<file path="src/rtl/fully_pipelined_subtractor.sv">
// fully_pipelined_subtractor: bit-sliced, fully pipelined WIDTH-bit subtractor with borrow and valid sideband
module fully_pipelined_subtractor #(
    parameter int WIDTH = 3
) (
    input  logic             clk,
    input  logic             rst,
    input  logic [WIDTH-1:0] a,
    input  logic [WIDTH-1:0] b,
    input  logic             bin,
    input  logic             en,
    input  logic             valid_in,
    output logic [WIDTH-1:0] d,
    output logic             bout,
    output logic             valid_out
);
    genvar k;
    for (k = 0; k < WIDTH; k++) begin : g_stg
        logic       a_bit, b_bit, brw_in, vld_in;
        logic [k:0] d_d, d_q;
        logic       br_d, br_q, v_q;
        if (k == 0) begin : g_src
            assign a_bit  = a[0];
            assign b_bit  = b[0];
            assign brw_in = bin;
            assign vld_in = valid_in;
            assign d_d    = a_bit ^ b_bit ^ brw_in;
        end else begin : g_src
            assign a_bit  = g_stg[k-1].g_up.a_q[0];
            assign b_bit  = g_stg[k-1].g_up.b_q[0];
            assign brw_in = g_stg[k-1].br_q;
            assign vld_in = g_stg[k-1].v_q;
            assign d_d    = {a_bit ^ b_bit ^ brw_in, g_stg[k-1].d_q};
        end
        assign br_d = (~a_bit & b_bit) | (~(a_bit ^ b_bit) & brw_in);
        // Stage k result: difference bits resolved so far, outgoing borrow and valid
        always_ff @(posedge clk) begin
            if (rst) begin
                d_q  <= '0;
                br_q <= 1'b0;
                v_q  <= 1'b0;
            end else if (en) begin
                d_q  <= d_d;
                br_q <= br_d;
                v_q  <= vld_in;
            end
        end
        if (k < WIDTH - 1) begin : g_up
            logic [WIDTH-2-k:0] a_d, b_d, a_q, b_q;
            if (k == 0) begin : g_in
                assign a_d = a[WIDTH-1:1];
                assign b_d = b[WIDTH-1:1];
            end else begin : g_in
                assign a_d = g_stg[k-1].g_up.a_q[WIDTH-1-k:1];
                assign b_d = g_stg[k-1].g_up.b_q[WIDTH-1-k:1];
            end
            // Skew: operand bits not yet consumed travel down to their stage, LSB-aligned
            always_ff @(posedge clk) begin
                if (rst) begin
                    a_q <= '0;
                    b_q <= '0;
                end else if (en) begin
                    a_q <= a_d;
                    b_q <= b_d;
                end
            end
        end
    end
    assign d         = g_stg[WIDTH-1].d_q;
    assign bout      = g_stg[WIDTH-1].br_q;
    assign valid_out = g_stg[WIDTH-1].v_q;
endmodule

</file>
<file path="config.mk">
export PLATFORM = ihp-sg13g2
export DESIGN_NAME = fully_pipelined_subtractor
export DESIGN_NICKNAME = d
export VERILOG_FILES = /design/src/rtl/fully_pipelined_subtractor.sv
export SDC_FILE = /design/constraint.sdc
export NUM_CORES = 1
export LEC_CHECK = 0
export ABC_CLOCK_PERIOD_IN_PS = 800
export BUFFER_PORTS_ARGS = -buffer_cell sg13g2_buf_2
export CAP_MARGIN = 20
export CELL_PAD_IN_SITES_DETAIL_PLACEMENT = 2
export CELL_PAD_IN_SITES_GLOBAL_PLACEMENT = 2
export CORE_MARGIN = 25
export CORE_UTILIZATION = 25
export DETAILED_ROUTE_END_ITERATION = 8
export HOLD_SLACK_MARGIN = 0.12
export PLACE_DENSITY_LB_ADDON = 0.3
export SLEW_MARGIN = 0
export SYNTH_ARGS = -nofsm -noshare
export SYNTH_HDL_FRONTEND = slang
export SYNTH_SLANG_ARGS = --single-unit
</file>
<file path="constraint.sdc">
create_clock -name clk -period 0.8 [get_ports clk]
set_input_delay 0.12 -clock clk [delete_from_list [all_inputs] [get_ports clk]]
set_output_delay 0.12 -clock clk [all_outputs]
set_load 0.02 [all_outputs]
</file>
; After elaboration in Yosys (flattened, before gate mapping)
; Index checks and enable logic that the tools add are counted.
[totals]
wordCells = 34
ff_bits = 18
[op_classes]
bitwise_logic = 21
[ops]
columns = cell, count
row1 = 1-bit AND, 6
row2 = 1-bit inverter, 6
row3 = 1-bit bitwise XOR, 6
row4 = 1-bit OR, 3

; Longest topological paths before layout
; Gate-level depths: netlist (run 1).
[logic_depth]
ltp_word = 4
depth_mapped = 4

; Worst setup path after synthesis (run 1)
; Ideal clock, no wire load.
[synth_path]
kind = reg-to-reg
startpoint = register g_stg[0].g_up.a_q[0]
endpoint = register g_stg[1].d_q[1]
slack_ns = 0.204
setup_ns = 0.120
arrival_ns = 0.476
stages_incl_launch_ff = 4
synth_period_minus_slack_ns = 0.596
path_buffers = 0
cell_sequence = dfrbpq_1 > xnor2_1 > or4_1 > nand3_1
[synth_between]
elab_chain_cells = 2
[synth_rtl]
columns = item, line
row1 = "start, declared", 48  ; logic [WIDTH-2-k:0] a_d, b_d, a_q, b_q;
row2 = "start signal, assigned", 59  ; a_q <= '0;
row3 = "start signal, assigned", 62  ; a_q <= a_d;
row4 = 1-bit bitwise XOR (2 in a row), 32  ; assign d_d = {a_bit ^ b_bit ^ brw_in, g_stg[k-1].d_q};
row5 = "end signal, assigned", 38  ; d_q <= '0;
row6 = "end signal, assigned", 42  ; d_q <= d_d;
row7 = "end, declared", 19  ; logic [k:0] d_d, d_q;
; Every way passes these cells.
; A chain may end at the register's enable or synchronous reset.

; Worst setup path after layout (run 1)
; Same ends and word-level chain as after synthesis.

==> summary.txt, run 1 <==
Run status
  • Run status: complete, no violations

Min path
  • Min-delay worst type: input pin to flop
  • HP Start: bin

Die
  • Chip height: 129 um
  • # Taps: 0
  • Initial Utilization: 0.265
  • Core Footprint: 5950 um^2
  • I/O pins: 16
  • Row count: 20
  • Die area: 16700 um^2
  • Die Span X: 129 um

Critical path
  • Worst EP arrival: 0.76 ns
  • Critical path type: flop to flop
  • Critical Path Slowest Stage Cell: dfrbpq_1
  • Worst Setup SP: g_stg[0].g_up.a_q[0]
  • CP endpoint kind: flop
  • Startpoint types: flop
  • CP cell instances: xnor2_1 -> nand4_1 -> nand3_1
  • Crit path required time: 0.87 ns
  • CP delay by family, top: flip-flops
  • WP buf/inv: 0
  • RR Startpoint: g_stg[0].g_up.a_q[0]
  • Max incr delay on CP: 0.22 ns
  • Worst-path fanout max: 4

Global route
  • Vias in the first global route: 813
  • Largest net degree at the start of global routing: 9
  • Global Route Usage Sum: 0.0296
  • First-pass GRT wire length: 5.11 mm
  • GRT Metal3 Usage: 0.0462
  • GR Layer Usage Metal2: 0.0755
  • GRT busiest layer: Metal2
  • GR Util Metal4: 0
  • Initial antenna violation count: 0
  • Grt total ovfl: 0

Clock network
  • Clock latency on the worst-skew pair: 0.19 ns
  • H-tree Lvls: 2
  • CTS clk-pin slew, worst paths: 0.04 ns
  • CTS max path bufs: 2
  • # clock sinks: 18
  • Clk root buf: buf_4
  • Cts bufs inserted: 5
  • Setup Fix Bufs, Post-CTS: 0
  • CTS tree: done

Final layout
  • Ant diodes: 0
  • Nets: 153
  • Fill cells: 431
  • Most frequent cells in the layout: nand2_1 (24), a21oi_1 (18), dfrbpq_1 (18), tiehi (18), buf_2 (16)
  • Post-route core utilization: 0.340
  • Share of cells above drive strength 1: 0.162
  • Syn-to-layout area delta: 28.3%
  • Multi-input logic area: 593 um^2
  • Most common cell after layout, fill and taps aside: nand2_1
  • Storage cell area: 882 um^2

Detailed routing
  • Wire per inst: 22.9 um
  • DRT antenna net count: 0
  • Drt first pass iters: 3
  • Drt drc: 0
  • Routed WL: 3.26 mm
  • Number of DRC markers in iteration 0: 28
  • Vias: 734
  • Vias per cell: 5.17

Yosys
  • Syn Std Cell Area: 1580 um^2
  • Yosys top cell area share: 0.559
  • Seq cells post-synth: 18
  • Post-synth top area cell: dfrbpq_1
  • Cell variety after synth: 16
  • Top cells by area, synth: dfrbpq_1 (56%), nand2_1 (11%), a21oi_1 (10%)
  • Yosys Warn Count: 1
  • Synth Instances: 91
  • Sequential share of the synthesized area: 0.559
  • Synth Area per Inst: 17.3 um^2

Power and ir drop
  • Peak supply drop: 3.56 mV
  • Power per Cell Area: 933 nW/um^2
  • Leakage: 247 nW

Timing
  • Pins over their fanout limit: 0
  • Final worst-path cycle share: 0.859
  • Final Max Tran Viols: 0
  • Setup TNS: 0 ns
  • RSZ-0062 raised after global routing: false
  • Worst Max-Slew Pin Slew: 0.145 ns
  • Crit path time final: 0.687 ns
  • Final hold violations: 0
  • Slew headroom: 0.942
  • F_max: 1460 MHz
  • Skew final: 0.00304 ns
  • # setup viols final: 0

Place
  • Port Buffer Count: 15
  • DP HPWL: 2.50 mm
  • Gpl congestion: 0.458

Flow run
  • Maxcap violations: 0
==> state kept, by name, indices dropped and copies added, names as in the netlist <==
name            count
bout                1
valid_out           1
g_stg.d_q           3
g_stg.br_q          2
g_stg.g_up.b_q      3
g_stg.g_up.a_q      3
d                   3
g_stg.v_q           2
==> layout make-up <==
type                            instances  share of cell area
Sequential cell                        18               0.436
Multi-Input combinational cell         66               0.293
Timing Repair Buffer                   31               0.152
Tie cell                               18              0.0646
Clock buffer                            5              0.0359
Inverter                                2              0.0126
Clock inverter                          2             0.00538
==> cells by family after synthesis <==
family / synth area share
buffers and inverters: 0.0598
flip-flops: 0.559
AO/OA/AOI/OAI: 0.121
other: 0.00460
AND/OR/NAND/NOR: 0.228
XOR/XNOR: 0.0276
==> layer usage <==
layer / wire length, um / up-vias
Metal5: 0 / -
Metal4: 4 / 0
Metal3: 1440 / 2
Metal2: 1810 / 323
Metal1: - / 409
==> what timing repair did <==
action	CTS	global route
endpoints found under the hold margin	6	0
resized for setup	0	0
hold buffers	6	0
==> tightest hold or removal path: stages <==
cell	delay, ns
buf_2	0.07
a21oi_1	0.07
a21oi_1	0.06
==> path summary, 6_finish.rpt <==
path / cells past startpoint / end / slack [ns]
worst max register to register: 3 / g_stg[1].d_q[1] / 0.11
worst min register to register: 2 / g_stg[1].v_q / 0.30
worst min-delay path: 3 / g_stg[0].br_q / 0.17
worst max-delay path: 3 / g_stg[1].d_q[1] / 0.11
==> through the flow <==
stage	setup WS [ns]	power (mW)	hold slack [ns]	area (um^2)	std cells
floorplan	0.204	1.38	0.173	1700	108
global placement	0.117	1.43	0.283	1840	129
detailed placement	0.0725	1.44	0.289	1840	129
CTS	0.106	1.91	0.156	2020	142
global route	0.0583	1.97	0.170	2020	142
finish	0.113	1.89	0.167	2020	142
==> where the power goes <==
group / total, mW / switching (mW) / internal, mW
Combinational: 0.153 / 0.0822 / 0.0711
Sequential: 1.29 / 0.0195 / 1.27
Clock: 0.446 / 0.209 / 0.237
==> synthesized netlist by cell type <==
cell	count
nand3_1	6
tiehi	1
nand2b_1	3
a21oi_1	18
buf_4	1
buf_8	2
inv_8	1
buf_1	1
inv_2	1
o21ai_1	3
dfrbpq_1	18
nand2_1	24
or4_1	3
nor2b_1	3
xnor2_1	3
nand4_1	3
Power figures use the tool's default switching activity.
==> inputs of run 2 (changes only) <==
Settings changed: SETUP_SLACK_MARGIN from default to 0.15.
==> summary.txt, run 2 (synthesis gave the netlist of run 1 again) <==
Die
  • Chip height: 129 um
  • Initial Utilization: 0.265
  • Row count: 20
  • I/O pins: 16
  • Core Footprint: 5950 um^2
  • Die Span X: 129 um
  • # Taps: 0
  • Die area: 16700 um^2

Clock network
  • CTS clk-pin slew, worst paths: 0.04 ns
  • CTS tree: done
  • H-tree Lvls: 2
  • CTS max path bufs: 2
  • # clock sinks: 18
  • Clk root buf: buf_4
  • Cts bufs inserted: 5
  • Clock latency on the worst-skew pair: 0.19 ns

Final layout
  • Syn-to-layout area delta: 30.7%
  • Ant diodes: 0
  • Share of cells above drive strength 1: 0.192
  • Fin cells: 146
  • Post-route cell area: 2060 um^2
  • Nets: 157
  • Storage cell area: 891 um^2
  • Post-route core utilization: 0.346
  • Most common cell after layout, fill and taps aside: nand2_1
  • Most frequent cells in the layout: nand2_1 (24), a21oi_1 (18), tiehi (18)
  • Multi-input logic area: 593 um^2
  • Fill cells: 429

Place
  • Dpl cells: 129
  • Gpl congestion: 0.458
  • Port Buffer Count: 15
  • DP HPWL: 2.50 mm
  • Pre-CTS setup slack: 0.0725 ns
  • Placed cell area: 1840 um^2

Detailed routing
  • Routed WL: 3.39 mm
  • Vias: 752
  • Drt drc: 0
  • Drt first pass iters: 3
  • Number of DRC markers in iteration 0: 26
  • Vias per cell: 5.15
  • DRT antenna net count: 0
  • Wire per inst: 23.2 um

Timing
  • F_max: 1570 MHz
  • Hold Slack: 0.166 ns
  • Pins over their fanout limit: 0
  • Crit path time final: 0.636 ns
  • Slew headroom: 0.938
  • Worst Max-Slew Pin Slew: 0.155 ns
  • Final Max Tran Viols: 0
  • Skew final: 0.00394 ns
  • # setup viols final: 0
  • Setup TNS: 0 ns
  • RSZ-0062 raised after global routing: true
  • Final worst-path cycle share: 0.795
  • Final hold violations: 0
  • Setup ws final: 0.164 ns

Critical path
  • Worst r2r path cells: 3
  • Reg-to-reg endpoint: g_stg[1].d_q[1]
  • CP delay by family, top: simple AND/OR/NAND/NOR gates
  • Critical Path Slowest Stage Cell: dfrbpq_2
  • WP buf/inv: 0
  • Worst Setup EP: g_stg[1].d_q[1]
  • CP cell instances: xnor2_1 -> or4_1 -> nand3_1
  • RR Startpoint: g_stg[0].g_up.a_q[0]
  • R2R Setup Slk: 0.16 ns
  • CP endpoint kind: flop
  • Worst-path fanout max: 3
  • Crit path required time: 0.87 ns
  • WP depth: 3
  • Critical path type: flop to flop
  • Max incr delay on CP: 0.19 ns
  • Startpoint types: flop
  • Worst EP arrival: 0.71 ns
  • Worst Setup SP: g_stg[0].g_up.a_q[0]

Global route
  • Global Route Usage Sum: 0.0296
  • Grt total ovfl: 0
  • Vias in the first global route: 812
  • Initial antenna violation count: 0
  • Largest net degree at the start of global routing: 9
  • First-pass GRT wire length: 5.10 mm

Power and ir drop
  • Peak supply drop: 4.35 mV
  • Leakage: 245 nW
  • Power per Cell Area: 921 nW/um^2
  • Tot Pwr: 1.90 mW

Run status
  • Run status: complete, no violations

Flow run
  • Maxcap violations: 0

Min path
  • Min-delay worst type: input pin to flop
[run 2: cell types whose count changed in the layout (fill, tap and decap cells not counted), sizes merged]
cell  change
buf       +4
[run 2: layout make-up]
| class | instances | share of cell area |
|---|---|---|
| Clock buffer | 5 | 0.0352 |
| Sequential cell | 18 | 0.432 |
| Timing Repair Buffer | 35 | 0.164 |
| Inverter | 2 | 0.0123 |
| Tie cell | 18 | 0.0634 |
| Multi-Input combinational cell | 66 | 0.288 |
| Clock inverter | 2 | 0.00528 |
[run 2: how the worst min path moves through the flow]
stage | startpoint | to | cells past startpoint
2_1_floorplan | rst | g_stg[1].g_up.b_q | 1
3_5_place_dp | g_stg[1].v_q | g_stg[1].v_q | 2
3_3_place_gp | g_stg[1].v_q | valid_out | 2
5_1_grt | bin | g_stg[0].br_q | 3
4_1_cts | bin | g_stg[0].br_q | 3
6_report | bin | g_stg[0].br_q | 3
[run 2: worst min-delay path, cell delays in order]
cell and delay (ns):
buf_2 0.07, a21oi_1 0.07, a21oi_1 0.06
[run 2: what timing repair did]
item	4_1_cts	5_1_grt
resized for setup	3	2
hold buffers	6	0
setup buffers	0	4
pin swaps	3	3
hold endpoints to repair	6	0
endpoints found under the setup margin	2	3
[run 2: power breakdown]
group          total, mW  switching (mW)  internal, mW
sequential          1.29          0.0179          1.27
clock              0.446           0.209         0.237
combinational      0.161          0.0870        0.0741
[run 2: layer usage]
layer | wire length (um) | up-vias | GRT usage
Metal5 | 0 | - | 0
Metal4 | 0 | 0 | 0
Metal3 | 1460 | 0 | 0.0462
Metal2 | 1920 | 334 | 0.0755
Metal1 | - | 418 | -
==> inputs of run 3 (changes only) <==
Settings changed: ABC_AREA from default to 1.
==> summary.txt, run 3 <==
Run status
  • Run status: complete, no violations

Detailed routing
  • Drt first pass iters: 2
  • Wire per inst: 21.3 um
  • Number of DRC markers in iteration 0: 20
  • Drt drc: 0
  • Routed WL: 2.94 mm
  • Vias: 663
  • DRT antenna net count: 0
  • Vias per cell: 4.80

Timing
  • Slew headroom: 0.939
  • F_max: 1560 MHz
  • # setup viols final: 0
  • Crit path time final: 0.640 ns
  • Worst Max-Slew Pin Slew: 0.153 ns
  • Skew final: 0.00152 ns
  • Pins over their fanout limit: 0
  • Setup TNS: 0 ns
  • Final hold violations: 0
  • RSZ-0062 raised after global routing: true
  • Final worst-path cycle share: 0.800
  • Final Max Tran Viols: 0

Yosys
  • Synth Instances: 94
  • Most common flop cell mapped by yosys: dfrbpq_1
  • Synth Area per Inst: 17.5 um^2
  • Leading post-synthesis cells by instance count: a21oi_1 (21), dfrbpq_1 (18), o21ai_1 (15), inv_1 (12)
  • Yosys Warn Count: 1
  • Cell with the most instances after synthesis: a21oi_1
  • Cell variety after synth: 13
  • Sequential share of the synthesized area: 0.535
  • Post-synth top area cell: dfrbpq_1
  • Top cells by area, synth: dfrbpq_1 (53%), a21oi_1 (12%), o21ai_1 (8.3%)
  • Seq cells post-synth: 18
  • Syn Std Cell Area: 1650 um^2
  • Yosys top cell area share: 0.535

Place
  • Port Buffer Count: 15
  • Dpl cells: 128
  • Gpl congestion: 0.470
  • DP HPWL: 2.24 mm

Final layout
  • Most frequent cells in the layout: a21oi_1 (21), tiehi (18), o21ai_1 (15), buf_2 (15), inv_1 (14)
  • Syn-to-layout area delta: 23.7%
  • Fin cells: 138
  • Nets: 149
  • Share of cells above drive strength 1: 0.304
  • Most common cell after layout, fill and taps aside: a21oi_1
  • Ant diodes: 0
  • Fill cells: 455

Die
  • Chip height: 131 um
  • I/O pins: 16
  • Core Footprint: 6400 um^2
  • # Taps: 0
  • Row count: 21
  • Die area: 17200 um^2
  • Die Span X: 131 um
  • Initial Utilization: 0.258

Critical path
  • Most frequent CP cell: nor2b_2
  • Max incr delay on CP: 0.22 ns
  • Worst-path fanout max: 4
  • CP delay by family, top: flip-flops
  • CP endpoint kind: flop
  • Critical path type: flop to flop
  • Crit path required time: 0.87 ns
  • WP buf/inv: 0
  • Critical Path Slowest Stage Cell: dfrbpq_2
  • Worst EP arrival: 0.71 ns
  • CP cell instances: xor2_1 -> nand2b_1 -> nor2b_2 -> nor2b_2
  • Startpoint types: flop

Power and ir drop
  • Leakage: 280 nW
  • Power per Cell Area: 973 nW/um^2
  • Peak supply drop: 12.1 mV

Clock network
  • Clock latency on the worst-skew pair: 0.19 ns
  • CTS clk-pin slew, worst paths: 0.04 ns
  • CTS max path bufs: 2
  • Clk root buf: buf_4
  • # clock sinks: 18
  • Cts bufs inserted: 5
  • CTS tree: done
  • Hold buffer count at cts: 2
  • H-tree Lvls: 2

Flow run
  • Maxcap violations: 0

Global route
  • Vias in the first global route: 746
  • Initial antenna violation count: 0
  • First-pass GRT wire length: 4.69 mm
  • Largest net degree at the start of global routing: 9
  • Global Route Usage Sum: 0.0260
  • Grt total ovfl: 0

Min path
  • Min-delay worst type: input pin to flop
run 3: layer usage:
layer   vias to the layer above  GRT usage  wire length (um)
Metal1                      386          -                 -
Metal2                      273     0.0719              1850
Metal3                        4     0.0364              1090
Metal4                        0          0                 7
Metal5                        -          0                 0
run 3: timing repair:
action,4_1_cts,5_1_grt
setup endpoints to repair,2,5
endpoints found under the hold margin,3,1
gates resized for setup,2,5
pin swaps,0,1
gates cloned,0,0
setup buffers,0,1
run 3: layout make-up:
type                       instances  area [um^2]  share of cell area
clock inverter                     2         10.9             0.00534
sequential                        18          891               0.437
inverter                          14         83.5              0.0409
timing repair buffer              24          269               0.132
clock buffer                       5         72.6              0.0356
tie                               18          131              0.0641
multi-input combinational         57          582               0.286
run 3: final timing paths:
path	depth (start not counted)	start	to	slack, ns
worst max-delay path	4	g_stg[1].g_up.b_q	d[2]	0.16
worst min-delay path	3	bin	g_stg[0].br_q	0.12
worst max register to register	4	g_stg[1].g_up.b_q	d[2]	0.16
worst min register to register	2	g_stg[1].d_q[1]	d[1]	0.30
run 3: worst min-delay path, stage by stage:
cell	delay, ns
buf_2	0.06
nand2_2	0.04
a21oi_1	0.05
run 3: report_power, final:
group	switching [mW]	internal [mW]	total, mW
logic	0.107	0.106	0.213
registers	0.0259	1.29	1.32
clock network	0.216	0.237	0.454
total	0.349	1.63	1.98
run 3: cell families after synthesis:
group,count (synthesis),share of synthesized area
xor+xnor,6,0.0528
flops,18,0.535
compound gates,36,0.198
simple gates,15,0.102
buf+inv,18,0.108
other cells,1,0.00440
run 3: per-stage QoR:
step	power [mW]	worst slack, ns	utilization	cell area [um^2]	hold WS, ns
after floorplan	1.47	0.196	-	1770	0.223
after global placement	1.52	0.0781	0.293	1880	0.282
after detailed placement	1.52	0.0665	0.293	1880	0.288
after CTS	1.99	0.143	0.312	2000	0.110
after global routing	2.07	0.110	0.319	2040	0.104
final	1.98	0.160	0.319	2040	0.118
